==> src/rtl/ram_bist_sequencer_if.sv <==
// ---------------------------------------------------------------------------
// ram_bist_sequencer_if
// Write/read port bundle between the BIST sequencer and one RAM macro.
//
// Signals:
//   ram_wa_o       write address
//   ram_wd_o       write data
//   ram_wen_o      byte write enables, active high
//   ram_wclk_en_o  write clock enable
//   ram_ra_o       read address
//   ram_rclk_en_o  read clock enable
//   ram_rd_i       read data returned by the RAM
//
// Modports:
//   master  sequencer side (drives address/data/enables, receives read data)
//   slave   RAM side
// ---------------------------------------------------------------------------
interface ram_bist_sequencer_if #(
   parameter int ADDR_W = 9
);
   logic [ADDR_W-1:0] ram_wa_o;
   logic [15:0]       ram_wd_o;
   logic [1:0]        ram_wen_o;
   logic              ram_wclk_en_o;
   logic [ADDR_W-1:0] ram_ra_o;
   logic              ram_rclk_en_o;
   logic [15:0]       ram_rd_i;

   modport master (
      output ram_wa_o,
      output ram_wd_o,
      output ram_wen_o,
      output ram_wclk_en_o,
      output ram_ra_o,
      output ram_rclk_en_o,
      input  ram_rd_i
   );

   modport slave (
      input  ram_wa_o,
      input  ram_wd_o,
      input  ram_wen_o,
      input  ram_wclk_en_o,
      input  ram_ra_o,
      input  ram_rclk_en_o,
      output ram_rd_i
   );
endinterface

==> src/rtl/ram_bist_sequencer.sv <==
// ---------------------------------------------------------------------------
// ram_bist_sequencer
// Deterministic write/read-back test sequencer for one 2^DEPTH_LOG2 x 16 RAM.
// A full-depth write pass with a selectable data pattern is followed by a
// full-depth read pass; every read word is compared against the pattern and
// the run reports pass/fail, error count and first failing address.
//
// Parameters:
//   RD_LAT      RAM read latency in cycles (1 or 2)
//   DEPTH_LOG2  address width
//
// Ports:
//   WBs_CLK_i        sole clock (RAM WClk/RClk share it)
//   WBs_RST_n_i      asynchronous active-low reset
//   start_i          start request, honoured in IDLE only
//   abort_i          terminates a run, wins over start_i
//   pattern_sel_i    0: addr, 1: ~addr, 2: 5555/AAAA checkerboard, 3: seed+addr
//   seed_i           base for pattern 3, latched at start
//   inject_i         (RAM_BIST_ERR_INJECT_EN only) flip bit 0 of the last word
//   ram              RAM port bundle (master modport)
//   busy_o           run in progress
//   done_o           one-cycle completion pulse
//   pass_o           last completed run had zero errors
//   err_cnt_o        mismatches in the current/last run
//   first_err_adr_o  address of the first mismatch, 0 if none
//
// Optional feature macro: RAM_BIST_ERR_INJECT_EN
// ---------------------------------------------------------------------------
module ram_bist_sequencer #(
   parameter int RD_LAT     = 1,
   parameter int DEPTH_LOG2 = 9
) (
   input  logic                    WBs_CLK_i,
   input  logic                    WBs_RST_n_i,
   input  logic                    start_i,
   input  logic                    abort_i,
   input  logic [1:0]              pattern_sel_i,
   input  logic [15:0]             seed_i,
`ifdef RAM_BIST_ERR_INJECT_EN
   input  logic                    inject_i,
`endif
   ram_bist_sequencer_if.master    ram,
   output logic                    busy_o,
   output logic                    done_o,
   output logic                    pass_o,
   output logic [DEPTH_LOG2:0]     err_cnt_o,
   output logic [DEPTH_LOG2-1:0]   first_err_adr_o
);

   localparam int                ADR_W    = DEPTH_LOG2;
   localparam logic [ADR_W-1:0]  LAST_ADR = {ADR_W{1'b1}};

   typedef enum logic [2:0] {
      S_IDLE  = 3'd0,
      S_WRITE = 3'd1,
      S_READ  = 3'd2,
      S_DRAIN = 3'd3,
      S_DONE  = 3'd4
   } state_t;

   state_t                         state_r;
   logic [ADR_W-1:0]               adr_r;
   logic [1:0]                     drain_cnt_r;
   logic [1:0]                     pat_sel_r;
   logic [15:0]                    seed_r;
`ifdef RAM_BIST_ERR_INJECT_EN
   logic                           inject_r;
`endif

   // Expected-data pipeline aligned to the RAM read latency
   logic [RD_LAT-1:0]              sr_vld_r;
   logic [RD_LAT-1:0][15:0]        sr_exp_r;
   logic [RD_LAT-1:0][ADR_W-1:0]   sr_adr_r;

   logic [1:0]                     sel_s;
   logic [15:0]                    seed_s;
   logic                           inj_flip_s;
   logic [ADR_W-1:0]               adr_nxt_s;
   logic [15:0]                    wd_nxt_s;
   logic                           cmp_err_s;
   logic [DEPTH_LOG2:0]            err_cnt_nxt_s;

   function automatic logic [15:0] pattern_f(input logic [1:0]       sel,
                                             input logic [15:0]      seed,
                                             input logic [ADR_W-1:0] adr);
      logic [15:0] adr_ext;
      adr_ext = 16'(adr);
      case (sel)
         2'd0:    pattern_f = adr_ext;
         2'd1:    pattern_f = ~adr_ext;
         2'd2:    pattern_f = adr[0] ? 16'hAAAA : 16'h5555;
         2'd3:    pattern_f = seed + adr_ext;
         default: pattern_f = adr_ext;
      endcase
   endfunction

   // Next write word: in IDLE the first word is built from the live inputs,
   // since the latched copies only become valid on the start edge
   always_comb begin
      if (state_r == S_IDLE) begin
         sel_s     = pattern_sel_i;
         seed_s    = seed_i;
         adr_nxt_s = '0;
      end else begin
         sel_s     = pat_sel_r;
         seed_s    = seed_r;
         adr_nxt_s = adr_r + ADR_W'(1);
      end
`ifdef RAM_BIST_ERR_INJECT_EN
      if (state_r == S_IDLE) begin
         inj_flip_s = inject_i & (adr_nxt_s == LAST_ADR);
      end else begin
         inj_flip_s = inject_r & (adr_nxt_s == LAST_ADR);
      end
`else
      inj_flip_s = 1'b0;
`endif
      wd_nxt_s = pattern_f(sel_s, seed_s, adr_nxt_s) ^ {15'd0, inj_flip_s};
   end

   // Compare at the pipeline tail and the error count it would produce
   always_comb begin
      if (sr_vld_r[RD_LAT-1] && (ram.ram_rd_i != sr_exp_r[RD_LAT-1])) begin
         cmp_err_s = 1'b1;
      end else begin
         cmp_err_s = 1'b0;
      end
      err_cnt_nxt_s = err_cnt_o + {{DEPTH_LOG2{1'b0}}, cmp_err_s};
   end

   // Sequencer FSM, registered RAM drive, compare pipeline and result registers
   always_ff @(posedge WBs_CLK_i or negedge WBs_RST_n_i) begin
      if (!WBs_RST_n_i) begin
         state_r           <= S_IDLE;
         adr_r             <= '0;
         drain_cnt_r       <= 2'd0;
         pat_sel_r         <= 2'd0;
         seed_r            <= 16'd0;
`ifdef RAM_BIST_ERR_INJECT_EN
         inject_r          <= 1'b0;
`endif
         sr_vld_r          <= '0;
         sr_exp_r          <= '0;
         sr_adr_r          <= '0;
         ram.ram_wa_o      <= '0;
         ram.ram_wd_o      <= 16'd0;
         ram.ram_wen_o     <= 2'b00;
         ram.ram_wclk_en_o <= 1'b0;
         ram.ram_ra_o      <= '0;
         ram.ram_rclk_en_o <= 1'b0;
         busy_o            <= 1'b0;
         done_o            <= 1'b0;
         pass_o            <= 1'b0;
         err_cnt_o         <= '0;
         first_err_adr_o   <= '0;
      end else if ((state_r != S_IDLE) && abort_i) begin
         // Abort: drop enables, flush in-flight compares, keep partial results
         state_r           <= S_IDLE;
         ram.ram_wen_o     <= 2'b00;
         ram.ram_wclk_en_o <= 1'b0;
         ram.ram_rclk_en_o <= 1'b0;
         busy_o            <= 1'b0;
         done_o            <= 1'b0;
         sr_vld_r          <= '0;
      end else begin
         // Expected word enters the pipeline while its address is on the port
         sr_vld_r[0] <= (state_r == S_READ);
         sr_exp_r[0] <= pattern_f(pat_sel_r, seed_r, adr_r);
         sr_adr_r[0] <= adr_r;
         for (int i = 1; i < RD_LAT; i++) begin
            sr_vld_r[i] <= sr_vld_r[i-1];
            sr_exp_r[i] <= sr_exp_r[i-1];
            sr_adr_r[i] <= sr_adr_r[i-1];
         end

         if (cmp_err_s) begin
            err_cnt_o <= err_cnt_nxt_s;
            if (err_cnt_o == '0) begin
               first_err_adr_o <= sr_adr_r[RD_LAT-1];
            end
         end

         case (state_r)
            S_IDLE: begin
               done_o <= 1'b0;
               if (start_i && !abort_i) begin
                  pat_sel_r         <= pattern_sel_i;
                  seed_r            <= seed_i;
`ifdef RAM_BIST_ERR_INJECT_EN
                  inject_r          <= inject_i;
`endif
                  err_cnt_o         <= '0;
                  first_err_adr_o   <= '0;
                  pass_o            <= 1'b0;
                  adr_r             <= '0;
                  ram.ram_wa_o      <= '0;
                  ram.ram_wd_o      <= wd_nxt_s;
                  ram.ram_wen_o     <= 2'b11;
                  ram.ram_wclk_en_o <= 1'b1;
                  busy_o            <= 1'b1;
                  state_r           <= S_WRITE;
               end
            end
            S_WRITE: begin
               if (adr_r == LAST_ADR) begin
                  adr_r             <= '0;
                  ram.ram_wen_o     <= 2'b00;
                  ram.ram_wclk_en_o <= 1'b0;
                  ram.ram_ra_o      <= '0;
                  ram.ram_rclk_en_o <= 1'b1;
                  state_r           <= S_READ;
               end else begin
                  adr_r        <= adr_nxt_s;
                  ram.ram_wa_o <= adr_nxt_s;
                  ram.ram_wd_o <= wd_nxt_s;
               end
            end
            S_READ: begin
               if (adr_r == LAST_ADR) begin
                  ram.ram_rclk_en_o <= 1'b0;
                  drain_cnt_r       <= 2'(RD_LAT - 1);
                  state_r           <= S_DRAIN;
               end else begin
                  adr_r        <= adr_nxt_s;
                  ram.ram_ra_o <= adr_nxt_s;
               end
            end
            S_DRAIN: begin
               if (drain_cnt_r == 2'd0) begin
                  // The final compare lands on this edge, so judge on the next count
                  done_o  <= 1'b1;
                  pass_o  <= (err_cnt_nxt_s == '0);
                  state_r <= S_DONE;
               end else begin
                  drain_cnt_r <= drain_cnt_r - 2'd1;
               end
            end
            S_DONE: begin
               done_o  <= 1'b0;
               busy_o  <= 1'b0;
               state_r <= S_IDLE;
            end
            default: begin
               ram.ram_wen_o     <= 2'b00;
               ram.ram_wclk_en_o <= 1'b0;
               ram.ram_rclk_en_o <= 1'b0;
               busy_o            <= 1'b0;
               done_o            <= 1'b0;
               state_r           <= S_IDLE;
            end
         endcase
      end
   end

endmodule

==> src/flat_wrapper.sv <==
// flat-port wrapper written by rule: the top's interface ports become plain ports
module ram_bist_sequencer_flat 
#(
   parameter int RD_LAT     = 1,
   parameter int DEPTH_LOG2 = 9
)
  (WBs_CLK_i, WBs_RST_n_i, start_i, abort_i, pattern_sel_i, seed_i, busy_o, done_o, pass_o, err_cnt_o, first_err_adr_o, ram_ram_wa_o, ram_ram_wd_o, ram_ram_wen_o, ram_ram_wclk_en_o, ram_ram_ra_o, ram_ram_rclk_en_o, ram_ram_rd_i);
  ram_bist_sequencer_if #(.ADDR_W(9)) ram_i ();
  input  logic WBs_CLK_i;
  input  logic WBs_RST_n_i;
  input  logic start_i;
  input  logic abort_i;
  input  logic [1:0] pattern_sel_i;
  input  logic [15:0] seed_i;
  output logic busy_o;
  output logic done_o;
  output logic pass_o;
  output logic [DEPTH_LOG2:0] err_cnt_o;
  output logic [DEPTH_LOG2-1:0] first_err_adr_o;
  output wire logic [$bits(ram_i.ram_wa_o)-1:0] ram_ram_wa_o;
  output wire logic [$bits(ram_i.ram_wd_o)-1:0] ram_ram_wd_o;
  output wire logic [$bits(ram_i.ram_wen_o)-1:0] ram_ram_wen_o;
  output wire logic [$bits(ram_i.ram_wclk_en_o)-1:0] ram_ram_wclk_en_o;
  output wire logic [$bits(ram_i.ram_ra_o)-1:0] ram_ram_ra_o;
  output wire logic [$bits(ram_i.ram_rclk_en_o)-1:0] ram_ram_rclk_en_o;
  input wire logic [$bits(ram_i.ram_rd_i)-1:0] ram_ram_rd_i;
  assign ram_ram_wa_o = ram_i.ram_wa_o;
  assign ram_ram_wd_o = ram_i.ram_wd_o;
  assign ram_ram_wen_o = ram_i.ram_wen_o;
  assign ram_ram_wclk_en_o = ram_i.ram_wclk_en_o;
  assign ram_ram_ra_o = ram_i.ram_ra_o;
  assign ram_ram_rclk_en_o = ram_i.ram_rclk_en_o;
  assign ram_i.ram_rd_i = ram_ram_rd_i;
  ram_bist_sequencer #(.RD_LAT(RD_LAT), .DEPTH_LOG2(DEPTH_LOG2)) u_core (.WBs_CLK_i(WBs_CLK_i), .WBs_RST_n_i(WBs_RST_n_i), .start_i(start_i), .abort_i(abort_i), .pattern_sel_i(pattern_sel_i), .seed_i(seed_i), .ram(ram_i), .busy_o(busy_o), .done_o(done_o), .pass_o(pass_o), .err_cnt_o(err_cnt_o), .first_err_adr_o(first_err_adr_o));
endmodule
==> config.mk <==
export PLATFORM = ihp-sg13g2
export DESIGN_NAME = ram_bist_sequencer_flat
export DESIGN_NICKNAME = d
export VERILOG_FILES = /design/src/rtl/ram_bist_sequencer_if.sv /design/src/rtl/ram_bist_sequencer.sv /design/src/flat_wrapper.sv
export SDC_FILE = /design/constraint.sdc
export NUM_CORES = 1
export LEC_CHECK = 0
export BUFFER_PORTS_ARGS = -buffer_cell sg13g2_buf_4
export CORE_MARGIN = 20
export CORE_UTILIZATION = 47
export DETAILED_ROUTE_END_ITERATION = 6
export HOLD_SLACK_MARGIN = 0.02
export MAX_ROUTING_LAYER = Metal4
export PLACE_DENSITY_LB_ADDON = 0.2
export REMOVE_ABC_BUFFERS = 1
export SETUP_SLACK_MARGIN = 0.02
export SKIP_CTS_REPAIR_TIMING = 1
export SYNTH_ARGS = -nofsm -noshare
export SYNTH_HDL_FRONTEND = slang
export SYNTH_SLANG_ARGS = --single-unit
==> constraint.sdc <==
create_clock -name WBs_CLK_i -period 5.1 [get_ports WBs_CLK_i]
set_input_delay 1.53 -clock WBs_CLK_i [delete_from_list [all_inputs] [get_ports WBs_CLK_i]]
set_output_delay 1.53 -clock WBs_CLK_i [all_outputs]
set_load 0.01 [all_outputs]
==> results.md, run 1 <==
* Nets at ~1200
* Routed vias at 7264
* Worst slew pin tran at roughly 0.59 ns
* Worst-path clk slew at ~0.02 ns
* # fillers at 1634
* Grt ovf at 0
* Synth area leader: dfrbpq_1
* Via count of the first global-routing pass at 7443
* DRT Pass-1 Iters at 4
* Critical Path Fanout Max at 8
* Yosys warns at 1
* Post-synthesis cell area at 14100 um2
* # IOs at between 90 and 100
* Unrepaired setup endpoints after global routing: false
* Sink Count at roughly 120
* Root buffer cell: buf_8
* Int Pwr at ~0.0025 W
* Routed len/inst at 27.2 um
* Comb power frac at 0.137
* Post-synthesis register bit count at about 120
* Final setup TNS at 0 ns
* HPWL Detailed at between 20 and 25 mm
* IO Port Bufs at 97
* Lkg Pwr at 894 nW
* Critical path launch point type: primary input
* Die width at between 200 and 250 um
* Max-fanout violation count at 1
* Critical Path RT at ~5.3 ns
* VDD IR max at about 0.016 V
* Final hold vios at 0
* Tap cells at 0
* Cts bufs inserted at ~50
* Pin count of the biggest net entering global routing at 17
* Post-route design area at 16800 um2
* GRT Util Overall at 0.127
* Multiplexer area fraction after synthesis at 0.0438
* Synth area leaders: dfrbpq_1 (40%), o21ai_1 (8.0%), nand2_1 (5.5%), mux2_1 (4.4%), a21oi_1 (4.1%)
* Final Cycle Share at 0.527
* Die height at 213 um
* Switching power at 0.000673 W
* Net Sw Frac at 0.212
* Register area at ~5700 um2
* Complex-gate fraction of the synthesized area at 0.177
* Clock network power share at 0.413
* Post-synthesis simple-gate area fraction at 0.249
* Crit path time final at 2.69 ns
* DR vias/cell at approximately 6.4
* Relative slew margins at 0.766
* Crit path kind: primary input to flip-flop
* Clock Path Buffers at 3
* Layout Area Growth over Synthesis at 19.4%
* Synth top area share at 0.404
* Standard-cell rows at between 40 and 50
* TritonCTS clock tree: built
* H-tree levels at 5
* Core Footprint at about 29000 um2
* Multi-input logic area at 7250 um2
* Fin Hold WS at about 0.28 ns
* Detail Route Antenna Nets at 0
* Status: finished, violations left
* Critical Path Sink Type: flip-flop
* Seq pwr share at 0.450
* CP Data Arrival Time at between 2 and 3 ns
* Main combinational cell family by area after synthesis: simple AND/OR/NAND/NOR gates
* Seq/Total Area, Yosys at 0.404
* Slew Limit Fails at 0
* Fmax at about 370 MHz
* Initial Utilization at 0.479
* Routed Wire Length at ~31 mm
* First-pass GRT wire length at just under 50 mm
* Avg Cell Area, Syn at between 10 and 15 um2
* N_diodes at 0
* Final setup vio count at 0
* Drt drc at 0
* Area of the die at about 45000 um2
* Setup Skew at roughly 0.0082 ns
* Placer Congestion at ~0.63
* Share of cells above drive strength 1 at 0.134
* Antenna violations before repair at 0
* Clk Latency, worst-skew pair at 0.37 ns
* Max cap viols at 0
* Initial drt markers at roughly 380
* Failing checks: fanout limit
* HP Class: flip-flop to flip-flop
* XOR/XNOR share of the synthesized area at 0.0454
* Finished Core Util at 0.572
* Area after DPL at roughly 15000 um2
* Cell Pwr Density at roughly 190 nW/um2
* Syn Inst Count at slightly below 1000
* Post-synth cell types at 33
flip-flops by register name, summed over array words and instances (netlist names), 3 cells and up:
name and cells:
u_core.ram.ram_ra_o 9, u_core.ram.ram_wd_o 16, u_core.state_r 3, u_core.ram.ram_wa_o 9
u_core.adr_r 9, u_core.sr_adr_r 9, u_core.err_cnt_o 10, u_core.seed_r 16
u_core.sr_exp_r 16, u_core.first_err_adr_o 9
metrics by stage:
stage          total power [W]  setup slack (ns)  cells
2_1_floorplan          0.00167              1.40    879
3_3_place_gp           0.00186              2.04   1070
3_5_place_dp           0.00187              2.00   1070
4_1_cts                0.00318              2.39   1131
5_1_grt                0.00330              2.28   1131
6_report               0.00317              2.41   1131
per-layer routing:
metal | routed length [um] | global-route usage | vias up
Metal4 | 863 | 0.00187 | 0
Metal3 | 14700 | 0.154 | 129
Metal1 | - | - | 3738
Metal5 | 0 | - | -
Metal2 | 15300 | 0.216 | 3397
power by group through the flow:
stage	logic [W]	clock network, W	registers (W)
finish	0.000435	0.00131	0.00143
global route	0.000481	0.00138	0.00144
CTS	0.000435	0.00132	0.00143
detailed placement	0.000431	0	0.00144
global placement	0.000428	0	0.00143
floorplan	0.000234	0	0.00144
layout by cell type (no fill, tap or decap), types with 11 or more instances in the layout:
cell type and instances:
a22oi_1 19, o21ai_1 124, or2_1 17, buf_8 33
a21o_1 33, xor2_1 25, nand3_1 27, xnor2_1 19
nor2b_1 14, buf_16 16, inv_1 51, dfrbpq_1 116
mux2_1 34, nand2_1 106, and2_1 30, nor2_1 71
nand4_1 11, nand2b_1 27, buf_1 94, nor4_1 19
buf_4 97, nor3_1 36, a21oi_1 63, a221oi_1 12
kinds of logic after synthesis:
group / after synthesis
flip-flops: 116
AND/OR/NAND/NOR: 395
buffers and inverters: 136
XOR/XNOR: 44
multiplexers: 34
AO/OA/AOI/OAI: 251
cells in the mapped netlist:
cell type / n
and4_1: 9
o21ai_1: 124
nor3_2: 4
a21o_1: 33
buf_16: 3
nand3_1: 27
nor2_1: 71
or4_1: 4
inv_1: 39
a22oi_1: 19
xor2_1: 25
nand2b_1: 27
a221oi_1: 12
and3_2: 1
nor4_1: 19
or3_1: 3
xnor2_1: 19
nor2b_1: 14
nand2_1: 106
buf_8: 3
buf_1: 68
buf_4: 4
a21oi_1: 63
nor4_2: 1
or2_1: 17
nand3b_1: 7
dfrbpq_1: 116
and2_1: 30
and3_1: 8
nor3_1: 36
buf_2: 19
mux2_1: 34
nand4_1: 11
path summary, 6_finish.rpt:
kind | slack [ns] | cells after the start | startpoint | to
worst max-delay path | 2.41 | 10 | ram_ram_rd_i[6] | u_core.first_err_adr_o[5]
worst min-delay path | 0.28 | 2 | u_core.sr_adr_r[1] | u_core.sr_adr_r[1]
worst max register to register | 2.77 | 9 | u_core.adr_r[0] | u_core.ram.ram_wd_o[11]
worst min register to register | 0.28 | 2 | u_core.sr_adr_r[1] | u_core.sr_adr_r[1]
max in group asynchronous | 2.70 | 5 | WBs_RST_n_i | u_core.ram.ram_ra_o[0]
min in group asynchronous | 1.39 | 1 | WBs_RST_n_i | u_core.ram.ram_wd_o[13]
critical path, cell delays in order:
cell,delay [ns]
buf_4,0.06
xor2_1,0.10
nor4_1,0.25
nand4_1,0.25
and2_1,0.20
and4_1,0.12
o21ai_1,0.10
buf_1,0.18
nand2_1,0.09
o21ai_1,0.05
layout make-up:
| type | count | area share |
|---|---|---|
| Multi-Input combinational cell | 724 | 0.431 |
| Sequential cell | 116 | 0.338 |
| Timing Repair Buffer | 191 | 0.124 |
| Clock buffer | 49 | 0.0895 |
| Inverter | 39 | 0.0126 |
| Clock inverter | 12 | 0.00389 |
Power figures use the tool's default switching activity.
==> run 2, diff against run 1 <==
==> constraint.sdc (replaced) <==
create_clock -name WBs_CLK_i -period 2.4 [get_ports WBs_CLK_i]
set_input_delay 0.72 -clock WBs_CLK_i [delete_from_list [all_inputs] [get_ports WBs_CLK_i]]
set_output_delay 0.72 -clock WBs_CLK_i [all_outputs]
set_load 0.01 [all_outputs]
==> run 2 against run 1 <==
The run still ends with fanout limit unresolved. First-iteration DRC count shrank 3.4%. Sequential cell count unchanged. Largest power group unchanged. Cell count rose by 1.1%. Clock-buffer cell count stayed put. Critical endpoint is now u_core.sr_exp_r[14]. Utilization grew 0.37 points.
==> results.md, run 2 (synthesis results as in run 1) <==
* Status: finished, violations left (unchanged)
* Failing checks: fanout limit (unchanged)
* Pin count of the biggest net entering global routing at 17 (unchanged)
* Slew Limit Fails at 0 (unchanged)
* TritonCTS clock tree: built (unchanged)
* HP Class: flip-flop to flip-flop (unchanged)
* First-pass GRT wire length at 48.1 mm (about the same)
* Routed Wire Length at 30.9 mm (was 30.8 mm)
* Area of the die at 45400 um2 (unchanged)
* Initial Utilization at 0.479 (unchanged)
* Lkg Pwr at 888 nW (was 894 nW)
* Tap cells at 0 (unchanged)
* Sink Count at 116 (unchanged)
* DR vias/cell at 6.38 (was 6.42)
* Max-fanout violation count at 1 (unchanged)
* Core Footprint at 29400 um2 (unchanged)
* Setup Skew at 0.00628 ns (was 0.00816 ns)
* Max cap viols at 0 (unchanged)
* Final setup TNS at 0 ns (unchanged)
* Initial drt markers at 366 (was 379)
* # IOs at 98 (unchanged)
* Worst-path clk slew at 0.02 ns (about the same)
* Layout Area Growth over Synthesis at 20.2% (was 19.4%)
* Final Cycle Share at 0.861
* Cell Pwr Density at 398 nW/um2 (was 189 nW/um2)
* DRT Pass-1 Iters at 5 (was 4)
* Pre-CTS WS at 0.151 ns (was 2.00 ns)
* Antenna violations before repair at 0 (unchanged)
* Critical path launch point type: flip-flop (was primary input)
* CP Data Arrival Time at 2.32 ns (was 2.93 ns)
* Drt drc at 0 (unchanged)
* N_diodes at 0 (unchanged)
* Share of cells above drive strength 1 at 0.141 (was 0.134)
* Final hold vios at 0 (unchanged)
* Die height at 213 um (unchanged)
* Via count of the first global-routing pass at 7419 (was 7443)
* Most common cell after layout, fill and taps aside: o21ai_1 (unchanged)
* Nets at 1171 (was 1159)
* Placer Congestion at 0.633 (was 0.632)
* HPWL Detailed at 23.9 mm (was 23.7 mm)
* Routed len/inst at 27.0 um (was 27.2 um)
* Unrepaired setup endpoints after global routing: false (unchanged)
* IO Port Bufs at 97 (unchanged)
* Cts bufs inserted at 49 (unchanged)
* Fmax at about 480 MHz
* Final setup vio count at 0 (unchanged)
* Critical Path Fanout Max at 8 (unchanged)
* Routed vias at 7288 (was 7264)
* Die width at 213 um (unchanged)
* Relative slew margins at 0.848 (was 0.766)
* Crit path kind: flip-flop to flip-flop (was primary input to flip-flop)
* Grt ovf at 0 (unchanged)
* Post-route design area at 16900 um2 (was 16800 um2)
* Standard-cell rows at 45 (unchanged)
* Area after DPL at 15300 um2 (was 15200 um2)
* GRT Util Overall at 0.126 (was 0.127)
* Critical Path Sink Type: flip-flop (unchanged)
* VDD IR max at 0.0113 V (was 0.0156 V)
* H-tree levels at 5 (unchanged)
* Clk Latency, worst-skew pair at 0.37 ns (about the same)
* Clock Path Buffers at 3 (unchanged)
* Worst Setup Slack, final at 0.334 ns (was 2.41 ns)
* Most frequent cells in the layout: o21ai_1 (124), dfrbpq_1 (116), nand2_1 (106) (unchanged)
* Root buffer cell: buf_8 (unchanged)
* Worst slew pin tran at 0.381 ns (was 0.587 ns)
* Pwr Total at 0.00673 W (was 0.00317 W)
* Critical Path RT at 2.65 ns (was 5.34 ns)
* Fin Hold WS at 0.284 ns (was 0.280 ns)
* Detail Route Antenna Nets at 0 (unchanged)
* Biggest regs: u_core.ram.ram_wd_o (16), u_core.seed_r (16), u_core.sr_exp_r (16) (unchanged)
* Crit path time final at a little over 2 ns
==> run 2: layer usage <==
metal | part of all wire | vias up | GRT usage | wire length [um]
Metal5 | 0 | - | - | 0
Metal4 | 0.024 | 0 | 0 | 726
Metal3 | 0.47 | 159 | 0.154 | 14400
Metal2 | 0.51 | 3357 | 0.217 | 15700
Metal1 | - | 3772 | - | -
==> run 2: metrics by stage <==
stage               std cells  utilization
CTS                      1143        0.575
detailed placement       1082        0.522
finish                   1143        0.575
global route             1143        0.575
floorplan                 879            -
global placement         1082        0.522
==> run 2: worst paths after layout <==
kind / start / to / slack, ns / depth (start not counted)
setup / recovery: u_core.adr_r[0] / u_core.sr_exp_r[14] / 0.33 / 9
hold reg to reg: u_core.sr_adr_r[5] / u_core.sr_adr_r[5] / 0.28 / 2
hold / removal: u_core.sr_adr_r[5] / u_core.sr_adr_r[5] / 0.28 / 2
setup reg to reg: u_core.adr_r[0] / u_core.sr_exp_r[14] / 0.33 / 9
max in group asynchronous: WBs_RST_n_i / u_core.first_err_adr_o[8] / 1.18 / 4
min in group asynchronous: WBs_RST_n_i / u_core.sr_adr_r[1] / 0.59 / 1
==> run 2: final cells by class <==
class | instances | area, um2
clock inverter | 12 | 65.3
fill | 1625 | 12500
clock buffer | 49 | 1500
timing repair buffer | 203 | 2200
inverter | 39 | 212
multi-input combinational | 724 | 7250
sequential | 116 | 5680
==> run 2: critical path, stage by stage (launching register included) <==
cell and delay, ns:
dfrbpq_1 0.22, buf_1 0.21, and3_1 0.20, a221oi_1 0.10
o21ai_1 0.28, a21o_1 0.23, a221oi_1 0.13, nor4_2 0.31
and4_1 0.24, nor3_2 0.04
==> run 2: where the power goes <==
part,switching [W],internal [W]
Combinational,0.000502,0.000427
Sequential,0.000129,0.00290
Clock,0.000785,0.00199
Total,0.00142,0.00531
==> run 3, diff against run 2 <==
--- a/config.mk
+++ b/config.mk
@@ -9,6 +9,7 @@
 export CORE_MARGIN = 20
 export CORE_UTILIZATION = 47
 export DETAILED_ROUTE_END_ITERATION = 6
+export GPL_ROUTABILITY_DRIVEN = 0
 export HOLD_SLACK_MARGIN = 0.02
 export MAX_ROUTING_LAYER = Metal4
 export PLACE_DENSITY_LB_ADDON = 0.2
==> constraint.sdc (replaced) <==
create_clock -name WBs_CLK_i -period 2 [get_ports WBs_CLK_i]
set_input_delay 0.6 -clock WBs_CLK_i [delete_from_list [all_inputs] [get_ports WBs_CLK_i]]
set_output_delay 0.6 -clock WBs_CLK_i [all_outputs]
set_load 0.01 [all_outputs]
==> run 3 against run 2 <==
Clock skew increased by 0.0014 ns. Wire length is 0.14% higher. Combinational power rose by 21%. Utilization up 0.77 points. The flow still finishes with violations (fanout limit). Sequential cell count is the same. Largest cell class unchanged. Critical path type unchanged. Critical path depth unchanged. Non-clock buffer count is 23 higher. Hold slack got worse by 0.0044 ns.
==> results.md, run 3 (synthesis results as in run 1) <==
* Worst Setup Slack, final at 0.148 ns (was 0.334 ns)
* Int Pwr at 0.00638 W (was 0.00531 W)
* First-pass GRT wire length at 47.9 mm (was 48.1 mm)
* Routed vias at 7373 (was 7288)
* Antenna violations before repair at 0 (unchanged)
* Tap cells at 0 (unchanged)
* Standard-cell rows at 45 (unchanged)
* Critical path launch point type: flip-flop (unchanged)
* Crit path time final at 1.85 ns (was 2.07 ns)
* Final setup TNS at 0 ns (unchanged)
* Detail Route Antenna Nets at 0 (unchanged)
* Worst r2r path cells at 9 (unchanged)
* Hold Path Origin: u_core.sr_adr_r[5] (unchanged)
* H-tree levels at 5 (unchanged)
* Relative slew margins at 0.859 (was 0.848)
* Fmax at 540 MHz (was 484 MHz)
* Hold Path End: u_core.sr_adr_r[5] (unchanged)
* Routed Wire Length at 30.9 mm (about the same)
* Die width at 213 um (unchanged)
* Nets at 1194 (was 1171)
* Final Cycle Share at 0.926 (was 0.861)
* Die height at 213 um (unchanged)
* Lkg Pwr at 884 nW (was 888 nW)
* Biggest regs: u_core.ram.ram_wd_o (16), u_core.seed_r (16), u_core.sr_exp_r (16) (unchanged)
* Seq pwr share at 0.451 (was 0.450)
* CP Data Arrival Time at 2.09 ns (was 2.32 ns)
* Comb power frac at 0.138 (about the same)
* DR vias/cell at 6.32 (was 6.38)
* Initial Utilization at 0.479 (unchanged)
* Slew Limit Fails at 0 (unchanged)
* Cts bufs inserted at 49 (unchanged)
* Initial drt markers at 379 (was 366)
* R2R Setup Slk at 0.15 ns (was 0.33 ns)
* DRT Pass-1 Iters at 5 (unchanged)
* GRT Util Overall at 0.126 (about the same)
* RR Endpoint: u_core.ram.ram_wd_o[12] (was u_core.sr_exp_r[14])
* Max-fanout violation count at 1 (unchanged)
* Via count of the first global-routing pass at 7417 (was 7419)
* TritonCTS clock tree: built (unchanged)
* Pin count of the biggest net entering global routing at 17 (unchanged)
* Worst slew pin tran at 0.354 ns (was 0.381 ns)
* Worst-path clk slew at 0.02 ns (about the same)
* Pwr Total at 0.00808 W (was 0.00673 W)
* Clk Latency, worst-skew pair at 0.37 ns (about the same)
* Pre-CTS WS at -0.119 ns (was 0.151 ns)
* N_diodes at 0 (unchanged)
* Sink Count at 116 (unchanged)
* Clock network power share at 0.411 (was 0.412)
* Critical Path Fanout Max at 8 (unchanged)
* Switching power at 0.00170 W (was 0.00142 W)
* Share of cells above drive strength 1 at 0.154 (was 0.141)
* Root buffer cell: buf_8 (unchanged)
* Setup Skew at 0.00767 ns (was 0.00628 ns)
* Net Sw Frac at 0.210 (about the same)
* Hold Crit Depth at 2 (unchanged)
* VDD IR max at 0.0138 V (was 0.0113 V)
* Drt drc at 0 (unchanged)
* Cell Pwr Density at 472 nW/um2 (was 398 nW/um2)
* Most frequent cells in the layout: o21ai_1 (124), dfrbpq_1 (116), nand2_1 (106) (unchanged)
* HPWL Detailed at 24.0 mm (was 23.9 mm)
* HP Class: flip-flop to flip-flop (unchanged)
* Most common cell after layout, fill and taps aside: o21ai_1 (unchanged)
* Area of the die at 45400 um2 (unchanged)
* Layout Area Growth over Synthesis at 21.8% (was 20.2%)
* Clock Path Buffers at 3 (unchanged)
* Unrepaired setup endpoints after global routing: false (unchanged)
* Max cap viols at 0 (unchanged)
* Core Footprint at 29400 um2 (unchanged)
* Grt ovf at 0 (unchanged)
* Crit path kind: flip-flop to flip-flop (unchanged)
* Critical Path RT at 2.24 ns (was 2.65 ns)
* # IOs at 98 (unchanged)
* Final hold vios at 0 (unchanged)
* IO Port Bufs at 97 (unchanged)
* Routed len/inst at 26.5 um (was 27.0 um)
* Final setup vio count at 0 (unchanged)
* Failing checks: fanout limit (unchanged)
* Status: finished, violations left (unchanged)
* Critical Path Sink Type: flip-flop (unchanged)
* Crit Reg-Reg Startpoint: u_core.adr_r[2] (was u_core.adr_r[0])
-- run 3: cell types whose count changed in the layout (fill, tap and decap cells not counted) --
cell,change
buf_2,+14
buf_1,+6
nor2_2,+1
nor2_1,-1
buf_4,+2
buf_8,+1
-- run 3: area by class of cell --
type / count / area [um2]
clock buffer: 49 / 1500
inverter: 39 / 212
multi-input combinational: 724 / 7250
fill: 1599 / 12300
clock inverter: 12 / 65.3
timing repair buffer: 226 / 2420
sequential: 116 / 5680
-- run 3: per-stage QoR --
step / hold slack, ns / std cells / cell area, um2 / util
final: 0.279 / 1166 / 17100 / 0.583
after global routing: 0.299 / 1166 / 17100 / 0.583
after CTS: 0.283 / 1158 / 17100 / 0.581
after detailed placement: 0.277 / 1097 / 15500 / 0.527
after global placement: 0.276 / 1097 / 15500 / 0.527
after floorplan: 0.259 / 879 / 13100 / -
-- run 3: power groups by stage --
stage / logic [W] / registers, W / clock network [W]
6_report: 0.00112 / 0.00364 / 0.00332
5_1_grt: 0.00123 / 0.00368 / 0.00347
4_1_cts: 0.00111 / 0.00365 / 0.00335
3_5_place_dp: 0.00110 / 0.00367 / 0
3_3_place_gp: 0.00110 / 0.00367 / 0
2_1_floorplan: 0.000598 / 0.00367 / 0
-- run 3: worst max-delay path, cell delays in order, from the launching register on --
cell and delay (ns):
dfrbpq_1 0.26, and4_1 0.27, buf_2 0.16, a221oi_1 0.10
or4_1 0.28, nand3_1 0.07, a22oi_1 0.13, o21ai_1 0.19
mux2_1 0.20, nor2_1 0.07
-- run 3: how the worst max path moves through the flow --
stage | startpoint | to | slack (ns) | cells after the start
2_1_floorplan | u_core.state_r[0] | u_core.ram.ram_wd_o[10] | -0.78 | 8
3_3_place_gp | ram_ram_rd_i[6] | u_core.err_cnt_o[4] | -0.08 | 11
3_5_place_dp | ram_ram_rd_i[6] | u_core.first_err_adr_o[0] | -0.12 | 11
4_1_cts | u_core.seed_r[0] | u_core.sr_exp_r[13] | 0.11 | 8
5_1_grt | u_core.seed_r[0] | u_core.sr_exp_r[13] | 0.03 | 9
6_report | u_core.adr_r[2] | u_core.ram.ram_wd_o[12] | 0.15 | 9
-- run 3: per-layer routing --
metal	share of wire	wire length (um)	vias to the layer above	global-route usage
Metal5	0	0	-	-
Metal4	0.022	695	0	0.000984
Metal3	0.47	14600	138	0.154
Metal2	0.50	15600	3413	0.215
Metal1	-	-	3822	-
